The PDK used here is IHP SG13G2 with a modified .lib file: the timing, capacitance and power values were changed, while the .lef, .gds and wire RC files are unchanged. All results below are for the modified .lib, and differ from what the original PDK gives.

--- src/rtl/cpu_isa_pkg.sv ---
// cpu_isa_pkg: ISA opcodes, addressing modes and sequencer states.
// Word layout: opcode[15:11], field1[10:8], field2[7:5], addrm[1:0].
package cpu_isa_pkg;

    typedef enum logic [4:0] {
        OP_NOP = 5'd0,  OP_MOV = 5'd1,  OP_LDR = 5'd2,  OP_LDI = 5'd3,
        OP_STR = 5'd4,  OP_ADD = 5'd5,  OP_SUB = 5'd6,  OP_ADC = 5'd7,
        OP_INC = 5'd8,  OP_DEC = 5'd9,  OP_AND = 5'd10, OP_OR  = 5'd11,
        OP_XOR = 5'd12, OP_NOT = 5'd13, OP_JMP = 5'd14, OP_JZ  = 5'd15,
        OP_JNZ = 5'd16, OP_JC  = 5'd17, OP_JNC = 5'd18, OP_HLT = 5'd31
    } opcode_e;

    typedef enum logic [1:0] {
        AM_NONE = 2'd0, AM_IMM = 2'd1, AM_REG = 2'd2, AM_DIR = 2'd3
    } addrm_e;

    typedef enum logic [3:0] {
        S_FETCH_PC, S_FETCH_INST, S_DECODE, S_MEM_R, S_MEM_W,
        S_ALU, S_WB, S_JMP, S_NEXT, S_HALT
    } state_e;

    localparam int ADDRM_W = 2;

endpackage

--- src/rtl/control_unit_mc_if.sv ---
// control_unit_mc_if: sequencer-to-datapath/memory signal bundle.
interface control_unit_mc_if #(
    parameter int INSTR_W = 16,
    parameter int RSEL_W  = 3,
    parameter int CNT_W   = 16
);
    logic [INSTR_W-1:0] instr_i;
    logic               cflag_i, zflag_i, imem_ack_i, dmem_ack_i, resume_i;
    logic               pc_inc_o, pc_load_o, imar_we_o, imem_rd_o, ir_we_o;
    logic               dmar_we_o, dmem_rd_o, dmem_wr_o, alu_en_o, reg_rd_o, reg_wr_o;
    logic [RSEL_W-1:0]  reg_sel_in_o, reg_sel_out_o;
    logic               halted_o, timeout_o, illegal_o;
    logic [3:0]         state_o;
    logic [CNT_W-1:0]   retired_o;

    modport master (
        input  instr_i, cflag_i, zflag_i, imem_ack_i, dmem_ack_i, resume_i,
        output pc_inc_o, pc_load_o, imar_we_o, imem_rd_o, ir_we_o, dmar_we_o,
               dmem_rd_o, dmem_wr_o, alu_en_o, reg_rd_o, reg_wr_o,
               reg_sel_in_o, reg_sel_out_o, halted_o, timeout_o, illegal_o,
               state_o, retired_o
    );

    modport slave (
        output instr_i, cflag_i, zflag_i, imem_ack_i, dmem_ack_i, resume_i,
        input  pc_inc_o, pc_load_o, imar_we_o, imem_rd_o, ir_we_o, dmar_we_o,
               dmem_rd_o, dmem_wr_o, alu_en_o, reg_rd_o, reg_wr_o,
               reg_sel_in_o, reg_sel_out_o, halted_o, timeout_o, illegal_o,
               state_o, retired_o
    );
endinterface

--- src/rtl/cu_wait_watchdog.sv ---
// cu_wait_watchdog: counts unacknowledged wait cycles and flags a sticky bus timeout.
module cu_wait_watchdog #(
    parameter int WAIT_MAX = 15
) (
    input  logic clk,
    input  logic reset,
    input  logic waiting,
    input  logic ack,
    output logic expire,
    output logic timeout
);
    localparam int CW = $clog2(WAIT_MAX + 1);

    logic [CW-1:0] cnt;

    // cnt holds the number of earlier waiting cycles, so the WAIT_MAX-th one still accepts ack
    assign expire = waiting && !ack && cnt == CW'(WAIT_MAX - 1);

    always_ff @(posedge clk) begin
        if (!reset) begin
            cnt     <= '0;
            timeout <= 1'b0;
        end else begin
            cnt     <= (waiting && !ack && !expire) ? cnt + CW'(1) : '0;
            timeout <= timeout | expire;
        end
    end
endmodule

--- src/rtl/control_unit_mc.sv ---
// control_unit_mc: multi-cycle CPU sequencer with memory ack handshakes,
// bus-timeout watchdog, resumable halt and retired-instruction counter.
module control_unit_mc
    import cpu_isa_pkg::*;
#(
    parameter int INSTR_W  = 16,
    parameter int OPC_W    = 5,
    parameter int RSEL_W   = 3,
    parameter int WAIT_MAX = 15,
    parameter int CNT_W    = 16
) (
    input logic               clk,
    input logic               reset,
    control_unit_mc_if.master bus
);
    state_e            state;
    logic [OPC_W-1:0]  op;
    addrm_e            addrm;
    logic [RSEL_W-1:0] f1, f2;
    logic [CNT_W-1:0]  retired;
    logic              is_mov, mov_reg, mem_rd, is_alu, is_jmp, illegal, taken;
    logic              waiting, ack, expire;

    assign is_mov  = op == OP_MOV;
    assign mov_reg = is_mov && addrm == AM_REG;
    assign mem_rd  = op == OP_LDR || (is_mov && addrm == AM_DIR);
    assign is_alu  = op >= OP_ADD && op <= OP_NOT;
    assign is_jmp  = op >= OP_JMP && op <= OP_JNC;
    assign illegal = !(op <= OP_JNC || op == OP_HLT);
    assign taken   = op == OP_JMP || (op == OP_JZ && bus.zflag_i) || (op == OP_JNZ && !bus.zflag_i)
                  || (op == OP_JC && bus.cflag_i) || (op == OP_JNC && !bus.cflag_i);

    assign waiting = state == S_FETCH_INST || state == S_MEM_R || state == S_MEM_W;
    assign ack     = state == S_FETCH_INST ? bus.imem_ack_i : bus.dmem_ack_i;

    cu_wait_watchdog #(.WAIT_MAX(WAIT_MAX)) u_wd (
        .clk     (clk),
        .reset   (reset),
        .waiting (waiting),
        .ack     (ack),
        .expire  (expire),
        .timeout (bus.timeout_o)
    );

    always_ff @(posedge clk) begin
        if (!reset) begin
            state   <= S_FETCH_PC;
            op      <= '0;
            addrm   <= AM_NONE;
            f1      <= '0;
            f2      <= '0;
            retired <= '0;
        end else begin
            case (state)
                S_FETCH_PC: state <= S_FETCH_INST;
                S_FETCH_INST: begin
                    if (ack) begin
                        state <= S_DECODE;
                        op    <= bus.instr_i[INSTR_W-1 -: OPC_W];
                        f1    <= bus.instr_i[INSTR_W-OPC_W-1 -: RSEL_W];
                        f2    <= bus.instr_i[INSTR_W-OPC_W-RSEL_W-1 -: RSEL_W];
                        addrm <= addrm_e'(bus.instr_i[ADDRM_W-1:0]);
                    end else if (expire) begin
                        state <= S_HALT;
                    end
                end
                S_DECODE: state <= op == OP_HLT ? S_HALT :
                                   mem_rd ? S_MEM_R :
                                   op == OP_STR ? S_MEM_W :
                                   (is_mov || op == OP_LDI) ? S_WB :
                                   is_alu ? S_ALU :
                                   is_jmp ? S_JMP : S_NEXT;
                S_MEM_R: state <= ack ? S_WB : expire ? S_HALT : S_MEM_R;
                S_MEM_W: state <= ack ? S_NEXT : expire ? S_HALT : S_MEM_W;
                S_ALU: state <= S_WB;
                S_WB, S_JMP: state <= S_NEXT;
                S_NEXT: begin
                    retired <= retired + CNT_W'(1);
                    state   <= S_FETCH_PC;
                end
                S_HALT: state <= bus.resume_i ? S_NEXT : S_HALT;
                default: state <= S_FETCH_PC;
            endcase
        end
    end

    // Strobes are decoded from the registered state and the latched instruction fields
    assign bus.pc_inc_o      = state == S_FETCH_PC;
    assign bus.imar_we_o     = state == S_FETCH_PC;
    assign bus.imem_rd_o     = state == S_FETCH_INST;
    assign bus.ir_we_o       = state == S_FETCH_INST && bus.imem_ack_i;
    assign bus.dmar_we_o     = state == S_DECODE && (mem_rd || op == OP_STR);
    assign bus.illegal_o     = state == S_DECODE && illegal;
    assign bus.dmem_rd_o     = state == S_MEM_R;
    assign bus.dmem_wr_o     = state == S_MEM_W;
    assign bus.alu_en_o      = state == S_ALU;
    assign bus.reg_rd_o      = state == S_MEM_W || state == S_ALU || (state == S_WB && mov_reg);
    assign bus.reg_wr_o      = state == S_WB;
    assign bus.pc_load_o     = state == S_JMP && taken;
    assign bus.halted_o      = state == S_HALT;
    assign bus.reg_sel_in_o  = is_mov ? f2 : f1;
    assign bus.reg_sel_out_o = (mov_reg || op == OP_STR) ? f1 : '0;
    assign bus.state_o       = state;
    assign bus.retired_o     = retired;
endmodule

--- src/flat_wrapper.sv ---
// flat-port wrapper written by rule: the top's interface ports become plain ports
module control_unit_mc_flat import cpu_isa_pkg::*;
#(
    parameter int INSTR_W  = 16,
    parameter int OPC_W    = 5,
    parameter int RSEL_W   = 3,
    parameter int WAIT_MAX = 15,
    parameter int CNT_W    = 16
)
  (clk, reset, bus_instr_i, bus_cflag_i, bus_zflag_i, bus_imem_ack_i, bus_dmem_ack_i, bus_resume_i, bus_pc_inc_o, bus_pc_load_o, bus_imar_we_o, bus_imem_rd_o, bus_ir_we_o, bus_dmar_we_o, bus_dmem_rd_o, bus_dmem_wr_o, bus_alu_en_o, bus_reg_rd_o, bus_reg_wr_o, bus_reg_sel_in_o, bus_reg_sel_out_o, bus_halted_o, bus_timeout_o, bus_illegal_o, bus_state_o, bus_retired_o);
  control_unit_mc_if #(.INSTR_W(INSTR_W), .RSEL_W(RSEL_W), .CNT_W(CNT_W)) bus_i ();
  input logic clk;
  input logic reset;
  input wire logic [$bits(bus_i.instr_i)-1:0] bus_instr_i;
  input wire logic [$bits(bus_i.cflag_i)-1:0] bus_cflag_i;
  input wire logic [$bits(bus_i.zflag_i)-1:0] bus_zflag_i;
  input wire logic [$bits(bus_i.imem_ack_i)-1:0] bus_imem_ack_i;
  input wire logic [$bits(bus_i.dmem_ack_i)-1:0] bus_dmem_ack_i;
  input wire logic [$bits(bus_i.resume_i)-1:0] bus_resume_i;
  output wire logic [$bits(bus_i.pc_inc_o)-1:0] bus_pc_inc_o;
  output wire logic [$bits(bus_i.pc_load_o)-1:0] bus_pc_load_o;
  output wire logic [$bits(bus_i.imar_we_o)-1:0] bus_imar_we_o;
  output wire logic [$bits(bus_i.imem_rd_o)-1:0] bus_imem_rd_o;
  output wire logic [$bits(bus_i.ir_we_o)-1:0] bus_ir_we_o;
  output wire logic [$bits(bus_i.dmar_we_o)-1:0] bus_dmar_we_o;
  output wire logic [$bits(bus_i.dmem_rd_o)-1:0] bus_dmem_rd_o;
  output wire logic [$bits(bus_i.dmem_wr_o)-1:0] bus_dmem_wr_o;
  output wire logic [$bits(bus_i.alu_en_o)-1:0] bus_alu_en_o;
  output wire logic [$bits(bus_i.reg_rd_o)-1:0] bus_reg_rd_o;
  output wire logic [$bits(bus_i.reg_wr_o)-1:0] bus_reg_wr_o;
  output wire logic [$bits(bus_i.reg_sel_in_o)-1:0] bus_reg_sel_in_o;
  output wire logic [$bits(bus_i.reg_sel_out_o)-1:0] bus_reg_sel_out_o;
  output wire logic [$bits(bus_i.halted_o)-1:0] bus_halted_o;
  output wire logic [$bits(bus_i.timeout_o)-1:0] bus_timeout_o;
  output wire logic [$bits(bus_i.illegal_o)-1:0] bus_illegal_o;
  output wire logic [$bits(bus_i.state_o)-1:0] bus_state_o;
  output wire logic [$bits(bus_i.retired_o)-1:0] bus_retired_o;
  assign bus_i.instr_i = bus_instr_i;
  assign bus_i.cflag_i = bus_cflag_i;
  assign bus_i.zflag_i = bus_zflag_i;
  assign bus_i.imem_ack_i = bus_imem_ack_i;
  assign bus_i.dmem_ack_i = bus_dmem_ack_i;
  assign bus_i.resume_i = bus_resume_i;
  assign bus_pc_inc_o = bus_i.pc_inc_o;
  assign bus_pc_load_o = bus_i.pc_load_o;
  assign bus_imar_we_o = bus_i.imar_we_o;
  assign bus_imem_rd_o = bus_i.imem_rd_o;
  assign bus_ir_we_o = bus_i.ir_we_o;
  assign bus_dmar_we_o = bus_i.dmar_we_o;
  assign bus_dmem_rd_o = bus_i.dmem_rd_o;
  assign bus_dmem_wr_o = bus_i.dmem_wr_o;
  assign bus_alu_en_o = bus_i.alu_en_o;
  assign bus_reg_rd_o = bus_i.reg_rd_o;
  assign bus_reg_wr_o = bus_i.reg_wr_o;
  assign bus_reg_sel_in_o = bus_i.reg_sel_in_o;
  assign bus_reg_sel_out_o = bus_i.reg_sel_out_o;
  assign bus_halted_o = bus_i.halted_o;
  assign bus_timeout_o = bus_i.timeout_o;
  assign bus_illegal_o = bus_i.illegal_o;
  assign bus_state_o = bus_i.state_o;
  assign bus_retired_o = bus_i.retired_o;
  control_unit_mc #(.INSTR_W(INSTR_W), .OPC_W(OPC_W), .RSEL_W(RSEL_W), .WAIT_MAX(WAIT_MAX), .CNT_W(CNT_W)) u_core (.clk(clk), .reset(reset), .bus(bus_i));
endmodule
--- config.mk ---
export PLATFORM = ihp-sg13g2
export DESIGN_NAME = control_unit_mc_flat
export DESIGN_NICKNAME = d
export VERILOG_FILES = /design/src/rtl/cpu_isa_pkg.sv /design/src/rtl/control_unit_mc_if.sv /design/src/rtl/cu_wait_watchdog.sv /design/src/rtl/control_unit_mc.sv /design/src/flat_wrapper.sv
export SDC_FILE = /design/constraint.sdc
export NUM_CORES = 1
export LEC_CHECK = 0
export ABC_AREA = 1
export BUFFER_PORTS_ARGS = -buffer_cell sg13g2_buf_2
export CORE_UTILIZATION = 48
export DETAILED_ROUTE_END_ITERATION = 6
export LIB_FILES = /design/modified/sg13g2_stdcell_typ_1p20V_25C.lib
export PLACE_DENSITY = 0.76
export REMOVE_ABC_BUFFERS = 1
export SYNTH_ARGS = -nofsm -noshare
export SYNTH_HDL_FRONTEND = slang
export SYNTH_SLANG_ARGS = --single-unit
--- constraint.sdc ---
create_clock -name clk -period 4.3 [get_ports clk]
set_input_delay 1.29 -clock clk [delete_from_list [all_inputs] [get_ports clk]]
set_output_delay 1.29 -clock clk [all_outputs]
set_load 0.02 [all_outputs]
--- ihp-sg13g2_excerpts/config.mk ---
# From ihp-sg13g2/config.mk (excerpt)
# A value set with ?= is a default, which the design's own settings replace.
export DONT_USE_CELLS += \
sg13g2_lgcp_1 \
sg13g2_sighold \
sg13g2_slgcp_1 \
sg13g2_dfrbp_2
export MIN_ROUTING_LAYER    ?= Metal2
export MAX_ROUTING_LAYER    ?= Metal5
--- ihp-sg13g2_excerpts/tech.lef ---
# From ihp-sg13g2/lef/sg13g2_tech.lef (excerpt)
LAYER Metal2
  TYPE ROUTING ;
  DIRECTION VERTICAL ;
  PITCH 0.48 ;
  WIDTH 0.20 ;
END Metal2
LAYER Metal3
  TYPE ROUTING ;
  DIRECTION HORIZONTAL ;
  PITCH 0.42 ;
  WIDTH 0.20 ;
END Metal3
LAYER Metal4
  TYPE ROUTING ;
  DIRECTION VERTICAL ;
  PITCH 0.48 ;
  WIDTH 0.20 ;
END Metal4
LAYER Metal5
  TYPE ROUTING ;
  DIRECTION HORIZONTAL ;
  PITCH 0.42 ;
  WIDTH 0.20 ;
END Metal5
# From ihp-sg13g2/lef/sg13g2_stdcell.lef (excerpt)
SITE CoreSite
  CLASS CORE ;
  SIZE 0.48 BY 3.78 ;
END CoreSite
--- ihp-sg13g2_excerpts/setRC.tcl ---
# From ihp-sg13g2/setRC.tcl (excerpt)
# kohm/um and pF/um, for estimates until the routed wires are extracted.
set_layer_rc -layer Metal2 -resistance 2.53519E-03 -capacitance 1.69121E-04
set_layer_rc -layer Metal3 -resistance 1.54329E-03 -capacitance 1.82832E-04
set_layer_rc -layer Metal4 -resistance 6.31424E-04 -capacitance 1.66454E-04
set_layer_rc -layer Metal5 -resistance 6.84051E-04 -capacitance 8.57431E-05
set_wire_rc -signal -resistance 2.07259E-03 -capacitance 1.73072E-04
set_wire_rc -clock -resistance 2.48603E-03 -capacitance 1.44812E-04
--- ihp-sg13g2_excerpts/modified/cells.lib ---
/* Modified .lib (not the original IHP SG13G2 values) */
/* An excerpt, not the whole library; the values are the modified ones that the flow read. It holds,
   for a selection of cell families, the type with the most instances after synthesis of the first
   run. It also covers part of the worst setup path after layout of the first run. Delay tables are
   given for some arcs of that path, cut to the rows and columns near its slews and loads. Further
   tables are examples, with their first few index points only. Everything else is left out. */
/* /design/modified/sg13g2_stdcell_typ_1p20V_25C.lib (modified) */
library (sg13g2_stdcell_typ_1p20V_25C) {
  delay_model : table_lookup;
  capacitive_load_unit (1,pf);
  leakage_power_unit : "1pW";
  time_unit : "1ns";
  voltage_unit : "1V";
  nom_voltage : 1.2;
  power_lut_template (POWER_7x7ds1) {
    variable_1 : input_transition_time;
    variable_2 : total_output_net_capacitance;
  }
  lu_table_template (TIMING_DELAY_7x7ds1) {
    variable_1 : input_net_transition;
    variable_2 : total_output_net_capacitance;
  }
  power_lut_template (passive_POWER_7x1ds1) {
    variable_1 : input_transition_time;
  }
  cell (sg13g2_a21oi_1) {
    area : 9.072;
    cell_leakage_power : 164.847;
    pin (Y) {
      direction : "output";
      function : "!((A1*A2)+B1)";
      timing () {
        related_pin : "A1";
        timing_sense : negative_unate;
        timing_type : combinational;
        cell_rise (TIMING_DELAY_7x7ds1) {
          index_1 ("0.0186, 0.0966");
          index_2 ("0.001, 0.0234");
          values ( \
            "0.0619215, 0.235888", \
            "0.0958951, 0.278734" \
          );
        }
      }
    }
    pin (A1) {
      direction : "input";
      capacitance : 0.0029235;
    }
    pin (A2) {
      direction : "input";
      capacitance : 0.00295801;
    }
    pin (B1) {
      direction : "input";
      capacitance : 0.00279194;
    }
  }
  cell (sg13g2_and2_1) {
    area : 9.072;
    pin (X) {
      direction : "output";
      function : "(A*B)";
      timing () {
        related_pin : "A";
        timing_sense : positive_unate;
        timing_type : combinational;
        cell_fall (TIMING_DELAY_7x7ds1) {
          index_1 ("0.0186, 0.0966, 0.174");
          index_2 ("0.001, 0.0234, 0.039");
          values ( \
            "0.0817517, 0.162832, 0.213472", \
            "0.130409, 0.213511, 0.264355", \
            "0.160737, 0.246162, 0.297307" \
          );
        }
      }
    }
    pin (A) {
      direction : "input";
      capacitance : 0.00333075;
    }
    pin (B) {
      direction : "input";
      capacitance : 0.00332232;
    }
  }
  cell (sg13g2_and3_1) {
    area : 12.7008;
    cell_leakage_power : 203.86;
    pin (X) {
      direction : "output";
      function : "(A*B*C)";
    }
    pin (A) {
      direction : "input";
      capacitance : 0.00332179;
    }
    pin (B) {
      direction : "input";
      capacitance : 0.00329388;
    }
    pin (C) {
      direction : "input";
      capacitance : 0.00330445;
    }
  }
  cell (sg13g2_buf_1) {
    area : 7.2576;
    cell_leakage_power : 148.928;
    pin (X) {
      direction : "output";
      function : "A";
    }
    pin (A) {
      direction : "input";
      capacitance : 0.00215022;
    }
  }
  cell (sg13g2_buf_2) {
    area : 9.072;
    pin (X) {
      direction : "output";
      function : "A";
      timing () {
        related_pin : "A";
        timing_sense : positive_unate;
        timing_type : combinational;
        cell_rise (TIMING_DELAY_7x7ds1) {
          index_1 ("0.0186, 0.0966");
          index_2 ("0.001, 0.0468, 0.078");
          values ( \
            "0.0941947, 0.212019, 0.285545", \
            "0.157094, 0.276735, 0.350179" \
          );
        }
      }
    }
    pin (A) {
      direction : "input";
      capacitance : 0.0024883;
    }
  }
  cell (sg13g2_dfrbpq_1) {
    area : 48.9888;
    cell_leakage_power : 1123.14;
    pin (Q) {
      direction : "output";
      function : "IQ";
      timing () {
        related_pin : "CLK";
        timing_sense : non_unate;
        timing_type : rising_edge;
        cell_fall (TIMING_DELAY_7x7ds1) {
          index_1 ("0.0186, 0.0966");
          index_2 ("0.001, 0.0234");
          values ( \
            "0.245313, 0.332498", \
            "0.305111, 0.392496" \
          );
        }
      }
    }
    pin (CLK) {
      direction : "input";
      capacitance : 0.00290816;
      internal_power () {
        rise_power (passive_POWER_7x1ds1) {
          index_1 ("0.0186, 0.0966, 0.174");
          values ( \
            "0.0122619, 0.0118332, 0.0118625" \
          );
        }
      }
    }
    pin (D) {
      direction : "input";
      capacitance : 0.0014906;
    }
    pin (RESET_B) {
      direction : "input";
      capacitance : 0.00534099;
    }
    ff (IQ,IQN) {
      clear : "RESET_B'";
      clocked_on : "CLK";
      next_state : "D";
    }
  }
  cell (sg13g2_inv_1) {
    area : 5.4432;
    cell_leakage_power : 99.5451;
    pin (Y) {
      direction : "output";
      function : "!(A)";
      timing () {
        related_pin : "A";
        timing_sense : negative_unate;
        timing_type : combinational;
        cell_fall (TIMING_DELAY_7x7ds1) {
          index_1 ("0.0186, 0.0966, 0.174");
          index_2 ("0.001, 0.0234");
          values ( \
            "0.019685, 0.0714267", \
            "0.0392874, 0.116671", \
            "0.0499027, 0.150376" \
          );
        }
      }
      internal_power () {
        related_pin : "A";
        rise_power (POWER_7x7ds1) {
          index_1 ("0.0186, 0.0966");
          index_2 ("0.001, 0.0234");
          values ( \
            "0.00129061, 0.00165965", \
            "0.00129023, 0.00145422" \
          );
        }
      }
    }
    pin (A) {
      direction : "input";
      capacitance : 0.00318287;
    }
  }
  cell (sg13g2_nand2_1) {
    area : 7.2576;
    cell_leakage_power : 218.551;
    pin (Y) {
      direction : "output";
      function : "!(A*B)";
      timing () {
        related_pin : "A";
        timing_sense : negative_unate;
        timing_type : combinational;
        cell_fall (TIMING_DELAY_7x7ds1) {
          index_1 ("0.0186, 0.0966, 0.174, 0.3294, 0.6408");
          index_2 ("0.001, 0.0234, 0.039, 0.0648, 0.108");
          values ( \
            "0.0413045, 0.170075, 0.2574, 0.401588, 0.64309", \
            "0.0725157, 0.226871, 0.315342, 0.45975, 0.701339", \
            "0.0901086, 0.275641, 0.37016, 0.51705, 0.75872", \
            "0.114168, 0.352302, 0.463186, 0.624023, 0.872109", \
            "0.148286, 0.465423, 0.606903, 0.800697, 1.08105" \
          );
        }
      }
    }
    pin (A) {
      direction : "input";
      capacitance : 0.00268391;
    }
    pin (B) {
      direction : "input";
      capacitance : 0.00276965;
    }
  }
  cell (sg13g2_nor2_1) {
    area : 7.2576;
    cell_leakage_power : 120.239;
    pin (Y) {
      direction : "output";
      function : "!(A+B)";
      timing () {
        related_pin : "A";
        timing_sense : negative_unate;
        timing_type : combinational;
        cell_rise (TIMING_DELAY_7x7ds1) {
          index_1 ("0.0966, 0.174, 0.3294");
          index_2 ("0.001, 0.0234");
          values ( \
            "0.0767644, 0.238727", \
            "0.0918076, 0.270499", \
            "0.11022, 0.326388" \
          );
        }
      }
      internal_power () {
        related_pin : "B";
        rise_power (POWER_7x7ds1) {
          index_1 ("0.0186, 0.0966, 0.174");
          index_2 ("0.001, 0.0234");
          values ( \
            "0.00161027, 0.00191146", \
            "0.00155014, 0.00172886", \
            "0.00166122, 0.00171292" \
          );
        }
      }
    }
    pin (A) {
      direction : "input";
      capacitance : 0.0040441;
    }
    pin (B) {
      direction : "input";
      capacitance : 0.00388235;
    }
  }
  cell (sg13g2_o21ai_1) {
    area : 9.072;
    cell_leakage_power : 203.89;
    pin (Y) {
      direction : "output";
      function : "!((A1+A2)*B1)";
      timing () {
        related_pin : "A1";
        timing_sense : negative_unate;
        timing_type : combinational;
        cell_rise (TIMING_DELAY_7x7ds1) {
          index_1 ("0.0186, 0.0966");
          index_2 ("0.001, 0.0234");
          values ( \
            "0.100262, 0.33544", \
            "0.143022, 0.384048" \
          );
        }
      }
    }
    pin (A1) {
      direction : "input";
      capacitance : 0.00377614;
    }
    pin (A2) {
      direction : "input";
      capacitance : 0.00374147;
    }
    pin (B1) {
      direction : "input";
      capacitance : 0.00359479;
    }
  }
  cell (sg13g2_tiehi) {
    area : 7.2576;
    cell_leakage_power : 142.843;
    pin (L_HI) {
      direction : "output";
      function : "1";
    }
  }
  cell (sg13g2_xnor2_1) {
    area : 14.5152;
    cell_leakage_power : 459.65;
    pin (Y) {
      direction : "output";
      function : "!(A^B)";
      timing () {
        related_pin : "A";
        timing_sense : non_unate;
        timing_type : combinational;
        cell_rise (TIMING_DELAY_7x7ds1) {
          index_1 ("0.0186, 0.0966, 0.174");
          index_2 ("0.001, 0.0234");
          values ( \
            "0.0495005, 0.169638", \
            "0.0745634, 0.198911", \
            "0.090133, 0.224194" \
          );
        }
      }
    }
    pin (A) {
      direction : "input";
      capacitance : 0.00579044;
    }
    pin (B) {
      direction : "input";
      capacitance : 0.00524096;
    }
  }
}
Results with the modified .lib:
Word-level counts from Yosys, hierarchy flattened
Cells that the tools add are included.
- bitwise gates (word level): 1
- mux-type cells: 17
- magnitude comparators: 4
- equality and inequality tests: 23
- $add $sub $neg: 2
- reductions and logical operators: 38
- operator list (operator ; number):
    4-bit two-way mux ; 12
    4-bit case mux with 8 select lines ; 1
    5-bit == test (second input constant) ; 4
    16-bit by 1-bit adder with 16-bit output (second input constant) ; 1
    4-bit by 3-bit == test with 1-bit output (second input constant) ; 4
    1-bit logical AND ; 16
    1-bit logical OR ; 13
    4-bit == test (second input constant) ; 3
    5-bit by 2-bit == test with 1-bit output (second input constant) ; 2
    5-bit by 4-bit == test with 1-bit output (second input constant) ; 2
    4-bit by 2-bit == test with 1-bit output (second input constant) ; 2
    3-bit two-way mux ; 2
    5-bit by 1-bit == test with 1-bit output (second input constant) ; 1
    5-bit by 3-bit == test with 1-bit output (second input constant) ; 1
    5-bit by 3-bit greater-or-equal comparator with 1-bit output (second input constant) ; 1
    5-bit by 4-bit greater-or-equal comparator with 1-bit output (second input constant) ; 1
    5-bit by 4-bit <= comparator with 1-bit output (second input constant) ; 1
    5-bit <= comparator (second input constant) ; 1
    1-bit zero test ; 5
    4-bit by 1-bit adder with 4-bit output (second input constant) ; 1
    2-bit == test (second input constant) ; 2
    4-bit by 1-bit == test with 1-bit output (second input constant) ; 1
    4-bit zero test ; 1
    2-bit AND reduction ; 2
    4 further kinds ; 5
- bits of input ports: 23
- register bits after elaboration: 38
- logic and storage cells: 93

Logic depth before layout (Yosys ltp)
Gate-level depths: netlist of the first run.
- word-level depth: 9
- depth in mapped cells: 13
- gate-level depth less buffers: 13

By module
A second synthesis of the first run with hierarchy kept.
- cells, all modules: 282
- area total of the unflattened synthesis: 3844.6 sq um
- modules (own cells, without submodules) (module ; cells an instance ; area each (sq um) ; times used ; sequential area each (sq um)):
    control_unit_mc ; 254 ; 3391.0 ; 1 ; 1616.6
    cu_wait_watchdog ; 28 ; 453.6 ; 1 ; 244.9

Worst setup path before layout of the first run
No wires, ideal clock.
- path type: input to output
- from: in bus_cflag_i
- to: out bus_pc_load_o
- cell stages on the path: 4
- data required time: 3.010 ns
- path slack: 1.148 ns
- arrival time: 1.862 ns
- path through: nand2_1 -> o21ai_1 -> a221oi_1 -> nor3_1
- cells in the longest elaborated chain, start to end: 4
- elaborated cells between the ends (all ways): 6
- RTL lines (item ; RTL line ; source):
    from (decl) ; flat_wrapper.sv:15 ; input wire logic [$bits(bus_i.cflag_i)-1:0] bus_cflag_i;
    1-bit logical AND / 1-bit zero test (equally long branches) ; control_unit_mc.sv:31 ; || (op == OP_JC && bus.cflag_i) || (op == OP_JNC && !bus.cflag_i);
    1-bit logical OR / 1-bit logical AND (equally long branches) ; control_unit_mc.sv:31 ;
    1-bit logical OR (*) ; control_unit_mc.sv:31 ;
    1-bit logical AND (*) ; control_unit_mc.sv:99 ; assign bus.pc_load_o = state == S_JMP && taken;
    to (decl) ; flat_wrapper.sv:21 ; output wire logic [$bits(bus_i.pc_load_o)-1:0] bus_pc_load_o;
Every way passes the cells marked *; elsewhere a longest branch is shown, timed or not.

Final worst setup path of the first run
- from: reg u_core.op[2]
- to: out bus_reg_sel_out_o[1]
- cells in the longest elaborated chain, start to end: 4
- elaborated cells between the ends (all ways): 5
- RTL lines (item ; RTL line ; source):
    from (decl) ; control_unit_mc.sv:17 ; logic [OPC_W-1:0] op;
    from (signal assigned) ; control_unit_mc.sv:59 ; op <= bus.instr_i[INSTR_W-1 -: OPC_W];
    5-bit by 1-bit == test with 1-bit output ; control_unit_mc.sv:24 ; assign is_mov = op == OP_MOV;
    1-bit logical AND ; control_unit_mc.sv:25 ; assign mov_reg = is_mov && addrm == AM_REG;
    1-bit logical OR (*) ; control_unit_mc.sv:102 ; assign bus.reg_sel_out_o = (mov_reg || op == OP_STR) ? f1 : '0;
    3-bit two-way mux (*) ; control_unit_mc.sv:102 ;
    to (decl) ; flat_wrapper.sv:32 ; output wire logic [$bits(bus_i.reg_sel_out_o)-1:0] bus_reg_sel_out_o;
Marked as above.

Cells and area after synthesis of the first run, for the excerpt's cell types
- cells by type (library cell ; number ; area of all instances (sq um)):
    nor2_1 ; 47 ; 341.1
    inv_1 ; 47 ; 255.8
    dfrbpq_1 ; 38 ; 1861.6
    a21oi_1 ; 28 ; 254.0
    nand2_1 ; 19 ; 137.9
    o21ai_1 ; 18 ; 163.3
    buf_1 ; 6 ; 43.5
    xnor2_1 ; 1 ; 14.5
    and3_1 ; 1 ; 12.7
    and2_1 ; 1 ; 9.1
    buf_2 ; 1 ; 9.1
    tiehi ; 1 ; 7.3
    types not in the excerpt (15) ; 60 ; 607.8
    total ; 268 ; 3717.7

Worst setup path after layout of the first run, arc by arc
With extracted wires. A load is pins plus wire; the timer also models wire resistance, so a delay can differ from the table's value at that load.
- path type: register to output
- launch clock arrival: 0.4063 ns
- arcs (library cell ; arc ; edge in and out ; input wire delay (ns) ; slew at the input (ns) ; load capacitance (pF) ; cell delay (ns) ; arrival at the output (ns)):
    dfrbpq_1 ; CLK to Q ; rise to fall ; 0.0000 ; 0.0748 ; 0.0189 ; 0.3581 ; 0.7644
    nor2_1 ; A to Y ; fall to rise ; 0.0002 ; 0.1046 ; 0.0152 ; 0.1819 ; 0.9465
    inv_1 ; A to Y ; rise to fall ; 0.0001 ; 0.1695 ; 0.0132 ; 0.1032 ; 1.0499
    nor2_1 ; B to Y ; fall to rise ; 0.0001 ; 0.0763 ; 0.0069 ; 0.1050 ; 1.1550
    nand2_1 ; A to Y ; rise to fall ; 0.0000 ; 0.0953 ; 0.0398 ; 0.3180 ; 1.4730
    nor2_1 ; B to Y ; fall to rise ; 0.0007 ; 0.3207 ; 0.0137 ; 0.2371 ; 1.7109
    nand2_1 ; A to Y ; rise to fall ; 0.0001 ; 0.2063 ; 0.0039 ; 0.1207 ; 1.8317
    and2_1 ; A to X ; fall to fall ; 0.0000 ; 0.0909 ; 0.0168 ; 0.1854 ; 2.0171
    nor2_1 ; B to Y ; fall to rise ; 0.0002 ; 0.0950 ; 0.0040 ; 0.0900 ; 2.1073
    buf_2 ; A to X ; rise to rise ; 0.0000 ; 0.0748 ; 0.0229 ; 0.1962 ; 2.3036
- arrival time: 2.3038 ns
- data required time: 3.0100 ns
- path slack: 0.7062 ns

Results with the modified .lib:
==> results of run 1 <==
[registers in the layout, indices dropped and copies added (netlist names)]
signal                count
u_core.f2                 3
u_core.bus.retired_o     16
u_core.addrm              2
u_core.bus.state_o        4
u_core.op                 5
u_core.u_wd.cnt           4
u_core.u_wd.timeout       1
u_core.f1                 3
[through the flow]
| stage | total power, mW | util (%) | hold slack, ns | setup WS [ns] |
|---|---|---|---|---|
| after floorplan | 0.819 | - | 0.407 | 0.881 |
| after global placement | 0.908 | 62.4 | 0.430 | 0.955 |
| after detailed placement | 0.914 | 62.4 | 0.439 | 0.916 |
| after CTS | 1.07 | 64.4 | 0.472 | 0.675 |
| after global routing | 1.11 | 64.4 | 0.508 | 0.467 |
| final | 1.06 | 64.4 | 0.465 | 0.706 |
[synth_stat cells, drive strengths merged]
library cell	count
a22oi	1
and3	1
and2	1
a21o	1
nor2b	9
nor3	25
nor2	48
o21ai	18
nand2b	3
nand4	4
nand2	23
a21oi	28
nand3	5
tiehi	1
xnor2	1
a221oi	3
xor2	1
buf	7
inv	50
dfrbpq	38
[area by class of cell]
cell class                      count  area [sq um]
Clock inverter                      2          10.9
Fill cell                         418          2590
Multi-Input combinational cell    172          1510
Sequential cell                    38          1860
Inverter                           50           285
Tie cell                           38           276
Timing Repair Buffer               68           601
Clock buffer                        9           131
[routing by layer]
layer / GRT usage (%) / vias to the layer above / share of wire [%]
Metal1: - / 1070 / -
Metal2: 16.3 / 813 / 55
Metal5: 0 / - / 0
Metal3: 10.6 / 12 / 44
Metal4: 0 / 0 / 0.49
[logic make-up (layout without fill, tap and decap cells)]
logic type             Yosys count  in the layout  share of synthesized area, %
buffers and inverters           57            129                          9.08
AND/OR/NAND/NOR                119            119                          26.8
flip-flops                      38             38                          50.1
other                            1             38                         0.195
AO/OA/AOI/OAI                   51             51                          13.0
XOR/XNOR                         2              2                         0.781
[worst register-to-register path: stages (launching register included)]
cell and delay [ns]:
dfrbpq_1 0.44, nand2_1 0.28, nor2_1 0.22, nand2_1 0.19, buf_1 0.31, buf_1 0.28
buf_1 0.28, o21ai_1 0.20, a21oi_1 0.10
[worst paths after layout]
check / endpoint / slack [ns]
setup / recovery: bus_reg_sel_out_o[1] / 0.71
hold / removal: u_core.f2[1] / 0.47
setup reg to reg: u_core.f2[0] / 1.79
hold reg to reg: u_core.f2[1] / 0.47
[power breakdown]
group	internal, mW	switching, mW
logic	0.0921	0.181
registers	0.601	0.0280
clock network	0.0773	0.0803
==> flow_summary.toml, run 1 <==
[power]
ir_worst_vdd_mv = 4.15
powerDensity_nw_per_um2 = 227
power.static_leakage_nw = 396

[synthesis]
yosysTopAreaCellShare_pct = 50.1
synth_area_per_cell_sq_um = 13.9
yosysTopAreaCell = "dfrbpq_1"
synth_cell_type_count = 27
synth_area_sq_um = 3720
ys_ff_latch = 38
yosysWarnings = 1
ys_seq_area_share_pct = 50.1
ys_top_cells_by_area = "dfrbpq_1, nor2_1, inv_1"
netlist_instances = 268

[grt]
grt.overflow.total = 0
track_usage_pct = 6.55
grt_pass1_vias = 1954
antenna_found_initial = 0
grt_max_degree = 9
grt_pass1_wl_um = 11500

[route]
ant_nets = 0
wl_per_cell_um = 18.5
dr_wl_metal4_um = 34
dr.pass1.iters = 4
drc = 0
vias = 1895
wl_metal3_um = 3080
routed_via_density = 5.03
wl_um = 6960
drtIter0Drc = 68
wl_metal2_um = 3850

[worst_setup_path]
cp_max_fo = 7
cp_top_family = "simple AND/OR/NAND/NOR gates"
cp.arrival_ns = 2.30
critPathKind = "reg -> out"
cp.depth = 9
crit_top_cell = "nor2_1"
crit_path_end_kind = "output port"
rr_startpoint = "u_core.bus.state_o[0]"
crit_buf_inv = 2
crit_slowest_cell = "dfrbpq_1"
start_kind = "register"
ff2ff_path_depth = 8
crit_start = "u_core.op[2]"
cp.required_ns = 3.01
max_stage_delay_ns = 0.36
cp_cell_sequence = "nor2_1 -> inv_1 -> nor2_1 -> nand2_1 -> nor2_1 -> nand2_1 -> and2_1 -> nor2_1 -> buf_2"

[finish]
drive_above_1_share_pct = 21.0
areaGrowthSynthToFinish_pct = 25.8
final_common_cell = "buf_2"
antennaDiodeCount = 0
final_cells = 377
final_area_sq_um = 4680
layout_common_cells = "buf_2, inv_1, nor2_1"
fin_nets = 400

[min_path]
whs_path_depth = 2
hp-class = "reg -> reg"
hold_start = "u_core.f2[1]"

[sta]
fin_crit_ns = 3.59
fmax_mhz = 278
hold_violations = 0
drv_fanout = 0
slew_violations = 0
fin_tns_setup_ns = 0
worstMarginPinSlew_ns = 0.346
fin_crit_sh_pct = 83.6
max_slew_margin_pct = 86.2
setup_violations = 0
final.setup_skew_ns = 0.00973
rsz0062_at_grt = "false"

[job]
drv_cap = 0

[clock_network]
post-cts-setup-buffer-count = 0
htree_levels = 3
holdBufCountCts = 0
cts_tree = "done"
ctsRootBufferMaster = "buf_4"
clkTransAtPathRegs_ns = 0.07
numCtsBuffers = 9
ctsResizeCount = 0
clockBufferDepth = 2
clock-sinks = 38
clkLatencyLatePin_ns = 0.41

[place]
placed_area_sq_um = 4530
portBuffers = 59
dpl.cell_count = 366
dpl.hpwl_um = 5770
gp_congestion = 0.534

[status]
status = "finished, final reports clean"

[floorplanning]
start_util_pct = 51.2
chipHeight_um = 123
dieArea_sq_um = 15100
n_tap_cell = 0
rows = 22
core_sq_um = 7260
die_x_um = 123
boundaryPins = 63
Power figures use the tool's default switching activity.
==> inputs of run 2 (changes only) <==
- ABC_AREA: 1 -> 0
- PLACE_DENSITY: 0.76 -> 0.74
- clock period: 4.3 -> 3.6 ns (I/O delays scaled with it)
Results with the modified .lib:
==> flow_summary.toml, run 2 <==
[status]
status = "finished, final reports clean"

[route]
dr.pass1.iters = 4
vias = 2113
wl_metal2_um = 4300
drtIter0Drc = 204
wl_metal3_um = 3570
wl_um = 7980
routed_via_density = 5.47
ant_nets = 0
drc = 0
wl_per_cell_um = 20.7
dr_wl_metal4_um = 99

[clock_network]
holdBufCountCts = 0
clockBufferDepth = 2
post-cts-setup-buffer-count = 0
numCtsBuffers = 9
cts_tree = "done"
ctsResizeCount = 0
ctsRootBufferMaster = "buf_4"
clock-sinks = 38
clkLatencyLatePin_ns = 0.42
htree_levels = 3
clkTransAtPathRegs_ns = 0.08

[synthesis]
synth_area_sq_um = 4150
ys_seq_area_share_pct = 44.8
synth_area_per_cell_sq_um = 14.8
yosysTopAreaCellShare_pct = 44.8
yosysTopAreaCell = "dfrbpq_1"
yosysWarnings = 1
synth_cell_type_count = 34
synth_comb_area_leader = "simple AND/OR/NAND/NOR gates"
synthSimpleGateAreaFrac_pct = 30.3
yosysMostFrequentCell = "dfrbpq_1"
ys_ff_latch = 38
synth_common_cells = "dfrbpq_1, nand2_1, nor2_1, a21oi_1, nand3_1"
synthXorXnorAreaFrac_pct = 6.64
synthFlopType = "dfrbpq_1"
synth_compound_area_share_pct = 10.1
synth_mux_area_share_pct = 2.18
ys_top_cells_by_area = "dfrbpq_1, a21oi_1, nand2_1"
netlist_instances = 280

[sta]
whs_ns = 0.476
setup_violations = 0
rsz0062_at_grt = "false"
fin_crit_ns = 3.29
drv_fanout = 0
fin_tns_setup_ns = 0
final.setup_skew_ns = 0.00714
slew_violations = 0
max_slew_margin_pct = 82.9
worstMarginPinSlew_ns = 0.428
fmax_mhz = 304
fin_crit_sh_pct = 91.4
hold_violations = 0

[grt]
antenna_found_initial = 0
grt_pass1_vias = 2165
track_usage_pct = 7.05
grt_pass1_wl_um = 12800
grt.overflow.total = 0
grt_max_degree = 9

[floorplanning]
rows = 24
n_tap_cell = 0
dieArea_sq_um = 16400
boundaryPins = 63
core_sq_um = 8400
die_x_um = 128
start_util_pct = 49.4
chipHeight_um = 128

[power]
ir_worst_vdd_mv = 2.16
powerDensity_nw_per_um2 = 197
power.static_leakage_nw = 526

[place]
dpl.hpwl_um = 6330
gp_congestion = 0.523
placed_area_sq_um = 4900
portBuffers = 59

[worst_setup_path]
start_kind = "register"
crit_path_end_kind = "output port"
regToRegSetupSlack_ns = 1.23
cp.arrival_ns = 2.21
ff2ff_path_depth = 7
cp_max_fo = 8
cp.required_ns = 2.52
critPathKind = "reg -> out"

[job]
drv_cap = 0

[finish]
largest_register_ffs = 16
fillerInstances = 480
final_common_cell = "buf_2"
fin_nets = 409
areaGrowthSynthToFinish_pct = 21.5
layout_common_cells = "buf_2, dfrbpq_1, tiehi"
final_area_sq_um = 5050
antennaDiodeCount = 0
drive_above_1_share_pct = 18.9

[min_path]
hp-class = "reg -> reg"
whs_path_depth = 2
==> run 2: cell types whose count changed after synthesis, moves of 6 or more <==
cell     before  now
nand3_1       5   22
inv_1        47   10
and2_1        1   10
buf_1         6   12
xor2_1        1   13
nand4_1       4   10
o21ai_1      18   10
nor2_1       47   33
nor3_1       23    5
nand2_1      19   33
==> run 2: worst max-delay path: stages, from the launching register on <==
cell	delay [ns]
dfrbpq_1	0.42
inv_2	0.15
nand2_1	0.29
nor2_1	0.42
nand2_2	0.27
inv_1	0.06
buf_2	0.18
==> run 2: power breakdown <==
group / internal [mW] / total [mW] / switching [mW]
clock network: 0.0924 / 0.190 / 0.0976
registers: 0.652 / 0.666 / 0.0138
logic: 0.0501 / 0.137 / 0.0870
total: 0.795 / 0.994 / 0.198
==> run 2: metal layers <==
metal | GRT usage (%) | part of all wire [%]
Metal2 | 18.0 | 54
Metal3 | 11.0 | 45
Metal4 | 0 | 1.2
Metal5 | 0 | 0.10
==> run 2: stage by stage <==
step / setup slack, ns / util [%] / instances / power, mW
2_1_floorplan: 0.533 / - / 299 / 0.764
4_1_cts: 0.280 / 60.0 / 386 / 1.00
3_5_place_dp: 0.596 / 58.4 / 375 / 0.816
5_1_grt: 0.0894 / 60.0 / 386 / 1.03
3_3_place_gp: 0.574 / 58.4 / 375 / 0.813
6_report: 0.311 / 60.0 / 386 / 0.994
==> run 2: final timing paths <==
kind,startpoint,endpoint
min,u_core.bus.retired_o[15],u_core.bus.retired_o[15]
min reg2reg,u_core.bus.retired_o[15],u_core.bus.retired_o[15]
max,u_core.bus.state_o[3],bus_ir_we_o
max reg2reg,u_core.bus.state_o[1],u_core.bus.retired_o[9]
==> run 2: area by class of cell <==
| class | count | area, sq um | share of cell area (%) |
|---|---|---|---|
| multi-input cells | 212 | 2050 | 40.6 |
| flip-flops and latches | 38 | 1860 | 36.9 |
| repair buffers | 76 | 659 | 13.1 |
| tie cells | 38 | 276 | 5.47 |
| clock buffers | 9 | 131 | 2.59 |
| inverters | 11 | 61.7 | 1.22 |
| clock inverters | 2 | 10.9 | 0.216 |
==> run 2: cell families (layout without fill, tap and decap cells) <==
group                     after synthesis  after routing
muxes                                   5              5
and+or+nand+nor                       144            144
other                                   1             38
xor gates and xnor gates               19             19
AOI/OAI and AO/OA                      44             44
buffers and inverters                  29             98
DFF                                    38             38
